**config.mk**
```make
export PLATFORM = ihp-sg13g2
export DESIGN_NAME = pipeline_ctrl
export DESIGN_NICKNAME = d
export VERILOG_FILES = /design/src/rtl/pipeline_ctrl_pkg.sv /design/src/rtl/pipeline_ctrl_hazard_detect.sv /design/src/rtl/pipeline_ctrl.sv
export SDC_FILE = /design/constraint.sdc
export NUM_CORES = 1
export LEC_CHECK = 0
export ABC_CLOCK_PERIOD_IN_PS = 2600
export BUFFER_PORTS_ARGS = -buffer_cell sg13g2_buf_4
export CORE_ASPECT_RATIO = 1.75
export CORE_MARGIN = 24
export CORE_UTILIZATION = 50
export DETAILED_ROUTE_END_ITERATION = 8
export PLACE_DENSITY = 0.9
export SLEW_MARGIN = 20
export SYNTH_ARGS = -nofsm -noshare
export SYNTH_HDL_FRONTEND = slang
export SYNTH_SLANG_ARGS = --single-unit
```
**constraint.sdc**
```tcl
create_clock -name clk -period 2.6 [get_ports clk]
set_clock_uncertainty 0.05 [all_clocks]
set_input_delay 0.52 -clock clk [delete_from_list [all_inputs] [get_ports clk]]
set_output_delay 0.52 -clock clk [all_outputs]
set_load 0.02 [all_outputs]
```
**src/rtl/pipeline_ctrl_pkg.sv**
```systemverilog
// Shared types and widths for the pipeline stall/flush/freeze controller.
// REG_ADDR_W mirrors the register-file address width of the ARM core.
package pipeline_ctrl_pkg;

    localparam int REG_ADDR_W = 4;

    typedef enum logic {
        PCTRL_RUN      = 1'b0,
        PCTRL_MEM_WAIT = 1'b1
    } ctrl_state_e;

endpackage

```
**src/rtl/pipeline_ctrl_hazard_detect.sv**
```systemverilog
// Read-after-write hazard compare between the ID-stage sources and the EXE/MEM producers.
module hazard_detect
    import pipeline_ctrl_pkg::*;
(
    input  logic [REG_ADDR_W-1:0] src1,
    input  logic [REG_ADDR_W-1:0] src2,
    input  logic                  src1_valid,
    input  logic                  two_src,
    input  logic [REG_ADDR_W-1:0] exe_dest,
    input  logic                  exe_wb_en,
    input  logic                  exe_mem_read,
    input  logic [REG_ADDR_W-1:0] mem_dest,
    input  logic                  mem_wb_en,
    input  logic                  forward_en,
    output logic                  hazard
);

    logic matchExe;
    logic matchMem;

    assign matchExe = (src1_valid && (src1 == exe_dest)) || (two_src && (src2 == exe_dest));
    assign matchMem = (src1_valid && (src1 == mem_dest)) || (two_src && (src2 == mem_dest));

    // With forwarding only a load in EXE cannot be bypassed in time.
    assign hazard = forward_en ? (exe_mem_read && exe_wb_en && matchExe)
                               : ((exe_wb_en && matchExe) || (mem_wb_en && matchMem));

endmodule

```
**src/rtl/pipeline_ctrl.sv**
```systemverilog
// Central stall/flush/freeze controller: prioritises memory freeze over branch flush
// over hazard stall, and keeps saturating debug counters plus a sticky memory timeout.
module pipeline_ctrl
    import pipeline_ctrl_pkg::*;
#(
    parameter int COUNT_W = 16,
    parameter int TIMEOUT = 64
) (
    input  logic                  clk,
    input  logic                  rst,
    input  logic [REG_ADDR_W-1:0] src1,
    input  logic [REG_ADDR_W-1:0] src2,
    input  logic                  src1_valid,
    input  logic                  two_src,
    input  logic [REG_ADDR_W-1:0] exe_dest,
    input  logic                  exe_wb_en,
    input  logic                  exe_mem_read,
    input  logic [REG_ADDR_W-1:0] mem_dest,
    input  logic                  mem_wb_en,
    input  logic                  forward_en,
    input  logic                  branch_taken,
    input  logic                  mem_req,
    input  logic                  mem_ready,
    output logic                  hold_pc,
    output logic                  hold_if_id,
    output logic                  flush_if_id,
    output logic                  flush_id_exe,
    output logic                  freeze,
    output logic                  mem_timeout,
    output logic [COUNT_W-1:0]    stall_count,
    output logic [COUNT_W-1:0]    flush_count,
    output logic [COUNT_W-1:0]    freeze_count
);

    localparam logic [COUNT_W-1:0] CNT_ONE      = {{(COUNT_W-1){1'b0}}, 1'b1};
    localparam logic [COUNT_W-1:0] TIMEOUT_CNT  = COUNT_W'(TIMEOUT);
    localparam logic [COUNT_W-1:0] TIMEOUT_LAST = COUNT_W'(TIMEOUT - 1);

    ctrl_state_e        state_q, state_d;
    logic [COUNT_W-1:0] waitCnt_q, waitCnt_d;
    logic               timeout_q, timeout_d;
    logic [COUNT_W-1:0] stallCnt_q, stallCnt_d;
    logic [COUNT_W-1:0] flushCnt_q, flushCnt_d;
    logic [COUNT_W-1:0] freezeCnt_q, freezeCnt_d;
    logic               hazard;

    function automatic logic [COUNT_W-1:0] satInc(input logic [COUNT_W-1:0] v);
        return (&v) ? v : v + CNT_ONE;
    endfunction

    hazard_detect u_hazard (
        .src1         (src1),
        .src2         (src2),
        .src1_valid   (src1_valid),
        .two_src      (two_src),
        .exe_dest     (exe_dest),
        .exe_wb_en    (exe_wb_en),
        .exe_mem_read (exe_mem_read),
        .mem_dest     (mem_dest),
        .mem_wb_en    (mem_wb_en),
        .forward_en   (forward_en),
        .hazard       (hazard)
    );

    always_comb begin
        state_d      = state_q;
        waitCnt_d    = waitCnt_q;
        timeout_d    = timeout_q;
        stallCnt_d   = stallCnt_q;
        flushCnt_d   = flushCnt_q;
        freezeCnt_d  = freezeCnt_q;
        freeze       = 1'b0;
        hold_pc      = 1'b0;
        hold_if_id   = 1'b0;
        flush_if_id  = 1'b0;
        flush_id_exe = 1'b0;

        // Reset forces every control output low even while inputs keep toggling.
        if (!rst) begin
            case (state_q)
                PCTRL_RUN: begin
                    freeze = mem_req && !mem_ready;
                    if (freeze) begin
                        state_d   = PCTRL_MEM_WAIT;
                        waitCnt_d = '0;
                    end
                end
                PCTRL_MEM_WAIT: begin
                    freeze = !mem_ready;
                    if (mem_ready) begin
                        state_d = PCTRL_RUN;
                    end
                    if (waitCnt_q != TIMEOUT_CNT) begin
                        waitCnt_d = waitCnt_q + CNT_ONE;
                    end
                    if (waitCnt_q == TIMEOUT_LAST) begin
                        timeout_d = 1'b1;
                    end
                end
                default: state_d = PCTRL_RUN;
            endcase

            if (freeze) begin
                freezeCnt_d = satInc(freezeCnt_q);
            end else if (branch_taken) begin
                flush_if_id  = 1'b1;
                flush_id_exe = 1'b1;
                flushCnt_d   = satInc(flushCnt_q);
            end else if (hazard) begin
                hold_pc      = 1'b1;
                hold_if_id   = 1'b1;
                flush_id_exe = 1'b1;
                stallCnt_d   = satInc(stallCnt_q);
            end
        end
    end

    always_ff @(posedge clk or posedge rst) begin
        if (rst) begin
            state_q     <= PCTRL_RUN;
            waitCnt_q   <= '0;
            timeout_q   <= 1'b0;
            stallCnt_q  <= '0;
            flushCnt_q  <= '0;
            freezeCnt_q <= '0;
        end else begin
            state_q     <= state_d;
            waitCnt_q   <= waitCnt_d;
            timeout_q   <= timeout_d;
            stallCnt_q  <= stallCnt_d;
            flushCnt_q  <= flushCnt_d;
            freezeCnt_q <= freezeCnt_d;
        end
    end

    assign mem_timeout  = timeout_q;
    assign stall_count  = stallCnt_q;
    assign flush_count  = flushCnt_q;
    assign freeze_count = freezeCnt_q;

endmodule

```
==> results of run 1 <==
-- logic make-up after synthesis --
family / Yosys count / synth area share
and+or+nand+nor: 154 / 0.231
DFF: 66 / 0.515
xor gates and xnor gates: 56 / 0.129
buffers and inverters: 38 / 0.0390
AOI/OAI and AO/OA: 36 / 0.0600
muxes: 9 / 0.0260
-- per-stage QoR --
| step | total power [mW] | setup slack [ps] |
|---|---|---|
| after floorplan | 1.80 | 459 |
| after global placement | 1.97 | 656 |
| after detailed placement | 1.99 | 629 |
| after CTS | 3.31 | 625 |
| after global routing | 3.39 | 552 |
| final | 3.29 | 602 |
-- cells in the mapped netlist, drive strengths merged --
cell | n | share of area
or4 | 2 | 0.0046
o21ai | 10 | 0.014
and3 | 5 | 0.010
nor4 | 9 | 0.017
nand4 | 27 | 0.047
nor2b | 3 | 0.0043
dfrbpq | 66 | 0.51
nand2b | 6 | 0.0087
a21oi | 11 | 0.018
inv | 26 | 0.023
or2 | 2 | 0.0029
nor2 | 19 | 0.022
nand2 | 27 | 0.031
nand3 | 26 | 0.038
xnor2 | 32 | 0.074
and4 | 6 | 0.014
a22oi | 8 | 0.014
buf | 12 | 0.016
xor2 | 24 | 0.055
a21o | 7 | 0.014
mux2 | 9 | 0.026
nor3 | 13 | 0.019
and2 | 9 | 0.013
-- metal layers --
layer   vias to the layer above  part of all wire  global-route usage
Metal5                        -           0.00022                   0
Metal3                      129              0.38              0.0960
Metal4                        2             0.050             0.00244
Metal2                     1363              0.57               0.209
Metal1                     1535                 -                   -
-- layout make-up --
cell class | count | area (um2)
inverters | 26 | 143
repair buffers | 101 | 1310
clock buffers | 17 | 749
fillers | 528 | 3810
clock inverters | 14 | 76.2
multi-input cells | 255 | 2810
flip-flops and latches | 66 | 3230
-- worst reg2reg max path: cells and delay by family, from the launching register on --
family,cells,stage delay (ps)
xor+xnor,1,90
flops,1,220
buf+inv,1,200
simple gates,5,890
-- layout by cell type, fill, tap and decap left out, types with 7 or more instances in the layout --
cell type,instances
nor2_1,19
a21o_1,7
nand3_1,26
nand4_1,27
a21oi_1,9
buf_4,80
dfrbpq_1,66
mux2_1,9
xor2_1,24
xnor2_1,32
nand2_1,27
nor4_1,8
o21ai_1,10
buf_1,21
inv_1,39
a22oi_1,8
buf_16,16
nor3_1,13
and2_1,9
-- flip-flops by register name, summed over array words and instances, names as in the netlist --
| signal | flops |
|---|---|
| freeze_count | 16 |
| state_q | 1 |
| mem_timeout | 1 |
| waitCnt_q | 16 |
| stall_count | 16 |
| flush_count | 16 |
-- power by group --
group	switching, mW	internal (mW)
Clock	0.368	0.935
Combinational	0.173	0.171
Sequential	0.105	1.54
-- worst paths after layout --
path	to	depth (start not counted)	slack (ps)	from
setup reg to reg	stall_count[8]	7	1010	stall_count[6]
hold / removal	freeze_count[5]	1	240	freeze_count[5]
min in group asynchronous	waitCnt_q[4]	3	610	rst
setup / recovery	hold_pc	7	600	exe_dest[3]
max in group asynchronous	stall_count[9]	6	1300	rst
hold reg to reg	freeze_count[5]	1	240	freeze_count[5]
==> results.cfg, run 1 <==
[outcome]
status = finished with violations
violations = fanout limit

[timing]
rsz0062_at_grt = no
period_share = 0.768
setup-violations-final = 0
tns_ps = 0
tightestPinTransition_ps = 357
period_needed_ps = 2000
holdWs_ps = 240
drv_fanout = 1
fmax_mhz = 501
slew_headroom = 0.857
hold_violations = 0
slew_violations = 0

[power]
leakagePower_nw = 313
ir_drop_mv = 4.30
power_density_mw_per_mm2 = 395

[route]
drc = 0
routed-wl-metal3_mm = 5.20
wl_metal4_um = 694
viasPerCell = 6.32
drt_first_pass_iters = 5
wirelength_mm = 13.8
wire_per_inst_um = 28.8
metal2Wirelength_mm = 7.88
via_count = 3029
antenna_left = 0
drt_first_iter_violations = 330

[final_layout]
layoutNonFillerInstCount = 479
fin_util = 0.686
drive_gt1_frac = 0.211
nets = 494
fin_area_mm2 = 0.00832
diodes = 0
area_growth_pct = 32.4

[floorplan]
core_area_mm2 = 0.0121
die_x_um = 133
dieArea_mm2 = 0.0261
nWellTaps = 0
start_util = 0.518
fp-row-count = 38
dieHeight_um = 196
io_pins = 81

[synth]
synth_warnings = 1
netlist_area_mm2 = 0.00628
netlist_instances = 359
ys_seq_elements = 66
syn_nets = 386
avgSynthCellArea_um2 = 17.5
ys_types = 27
ys_seq_area_frac = 0.515

[clock_network]
cts_tree = done
clkSlewWorstSetupHoldPaths_ps = 30
hold_buffers = 0
cts_sinks = 66
insertion_delay_ps = 290
numCtsBuffers = 17
cts.path.max_buffers = 2
cts.root.buffer_cell = buf_8
cts_setup_buffers = 0
ctsResizeCount = 0
ctsHtreeMaxLevel = 4

[global_route]
grt_max_degree = 17
antenna_found_initial = 0
grt_pass1_vias = 2914
grt_pass1_wl_mm = 21.0
grt_usage = 0.0737
grt_overflow = 0

[place]
dpl-instance-area_mm2 = 0.00750
place_inst = 448
io_buffer_count = 80
routabilityCongestion = 0.609
dp_hpwl_mm = 10.9

[critical_path]
startpoint_type = primary input
cp_max_fo = 4
crit_path_max_incr_delay_ps = 190
cp-end-kind = output port
cp_cell_sequence = buf_4 -> xor2_1 -> nor4_1 -> nand4_1 -> nand4_1 -> and2_1 -> buf_4
required_ps = 2030
arrival_ps = 1430
critical_path_class = primary input to output port
critPathBufInv = 2
critPathTopFamily = simple AND/OR/NAND/NOR gates
slowest_stage = nor4_1

[hold_path]
min_path_type = flip-flop to flip-flop

[run]
cap_viol_max_count = 0
(Power assumes the default switching activity.)
==> run 2: changes to the inputs <==
--- a/config.mk
+++ b/config.mk
@@ -5,13 +5,13 @@
 export SDC_FILE = /design/constraint.sdc
 export NUM_CORES = 1
 export LEC_CHECK = 0
-export ABC_CLOCK_PERIOD_IN_PS = 2600
+export ABC_CLOCK_PERIOD_IN_PS = 2000
 export BUFFER_PORTS_ARGS = -buffer_cell sg13g2_buf_4
 export CORE_ASPECT_RATIO = 1.75
 export CORE_MARGIN = 24
-export CORE_UTILIZATION = 50
+export CORE_UTILIZATION = 55
 export DETAILED_ROUTE_END_ITERATION = 8
-export PLACE_DENSITY = 0.9
+export PLACE_DENSITY = 0.94
 export SLEW_MARGIN = 20
 export SYNTH_ARGS = -nofsm -noshare
 export SYNTH_HDL_FRONTEND = slang
==> constraint.sdc (replaced) <==
create_clock -name clk -period 2 [get_ports clk]
set_clock_uncertainty 0.05 [all_clocks]
set_input_delay 0.4 -clock clk [delete_from_list [all_inputs] [get_ports clk]]
set_output_delay 0.4 -clock clk [all_outputs]
set_load 0.02 [all_outputs]
==> results.cfg, run 2 (synthesized netlist as in run 1, its figures left out) <==
[critical_path]
cp_max_fo = 8
critical_path_class = flip-flop to output port
required_ps = 1550
arrival_ps = 1370
startpoint_type = flip-flop
cp-end-kind = output port

[outcome]
status = finished with violations
violations = fanout limit

[timing]
holdWs_ps = 188
period_needed_ps = 1820
slew_violations = 0
setup-violations-final = 0
hold_violations = 0
fmax_mhz = 550
tightestPinTransition_ps = 358
period_share = 0.909
setup_ws_ps = 182
drv_fanout = 1
tns_ps = 0
rsz0062_at_grt = no
slew_headroom = 0.857

[power]
leakagePower_nw = 248
ir_drop_mv = 3.86
p_total_mw = 3.57
power_density_mw_per_mm2 = 447

[global_route]
grt_overflow = 0
grt_pass1_wl_mm = 19.9
grt_max_degree = 17
antenna_found_initial = 0
grt_usage = 0.0758
grt_pass1_vias = 2903

[final_layout]
layoutNonFillerInstCount = 479
multi_input_area_mm2 = 0.00281
drive_gt1_frac = 0.211
final_cell_mix = 81 x buf_4, 66 x dfrbpq_1, 39 x inv_1, 32 x xnor2_1
area_growth_pct = 26.8
diodes = 0
register_area_mm2 = 0.00323
final_common_cell = buf_4
nFillCells = 490
nets = 494
fin_util = 0.726
fin_area_mm2 = 0.00797

[floorplan]
fp-row-count = 36
core_area_mm2 = 0.0110
dieHeight_um = 189
io_pins = 81
dieArea_mm2 = 0.0244
die_x_um = 129
nWellTaps = 0
start_util = 0.573

[place]
io_buffer_count = 80
routabilityCongestion = 0.503
dpl-instance-area_mm2 = 0.00750
dp_slack_ps = 192
place_inst = 448
dp_hpwl_mm = 10.4

[route]
drc = 0
antenna_left = 0
wirelength_mm = 12.9
wire_per_inst_um = 27.0
via_count = 3028
drt_first_pass_iters = 4
drt_first_iter_violations = 233
viasPerCell = 6.32

[clock_network]
ctsResizeCount = 0
ctsHtreeMaxLevel = 4
hold_buffers = 0
cts_setup_buffers = 0
insertion_delay_ps = 330
numCtsBuffers = 17
cts.path.max_buffers = 2
cts_tree = done
clkSlewWorstSetupHoldPaths_ps = 30
cts.root.buffer_cell = buf_4
cts_sinks = 66

[run]
cap_viol_max_count = 0

[hold_path]
min_path_type = primary input to flip-flop
[run 2: cell count changes in the layout (fill, tap and decap cells not counted)]
cell,delta
inv_4,+1
buf_16,-16
inv_2,-1
buf_8,+15
buf_4,+1
[run 2: critical path, stage by stage (launching register included)]
cell and delay, ps:
dfrbpq_1 230, or2_1 150, a21oi_2 150, and2_1 220, and2_1 170, buf_4 120
[run 2: area by class of cell]
| type | instances | share of cell area |
|---|---|---|
| Clock inverter | 14 | 0.00957 |
| Clock buffer | 17 | 0.0492 |
| Multi-Input combinational cell | 255 | 0.352 |
| Timing Repair Buffer | 101 | 0.165 |
| Sequential cell | 66 | 0.406 |
| Inverter | 26 | 0.0184 |
[run 2: layer usage]
layer	vias up	wire, um	track usage
Metal5	-	5	0
Metal3	125	4390	0.0884
Metal1	1532	-	-
Metal2	1367	7710	0.227
Metal4	4	823	0.00167
[run 2: worst paths after layout]
path,cells past startpoint,start,slack [ps],to
max,5,state_q,180,hold_if_id
min,2,mem_ready,190,state_q
max reg2reg,5,waitCnt_q[0],420,waitCnt_q[15]
min reg2reg,1,stall_count[3],240,stall_count[3]
max in group asynchronous,6,rst,760,waitCnt_q[1]
min in group asynchronous,3,rst,450,waitCnt_q[8]
[run 2: where the power goes]
group	switching (mW)	internal, mW	total [mW]
logic	0.215	0.222	0.436
registers	0.138	1.99	2.13
clock network	0.373	0.623	0.996
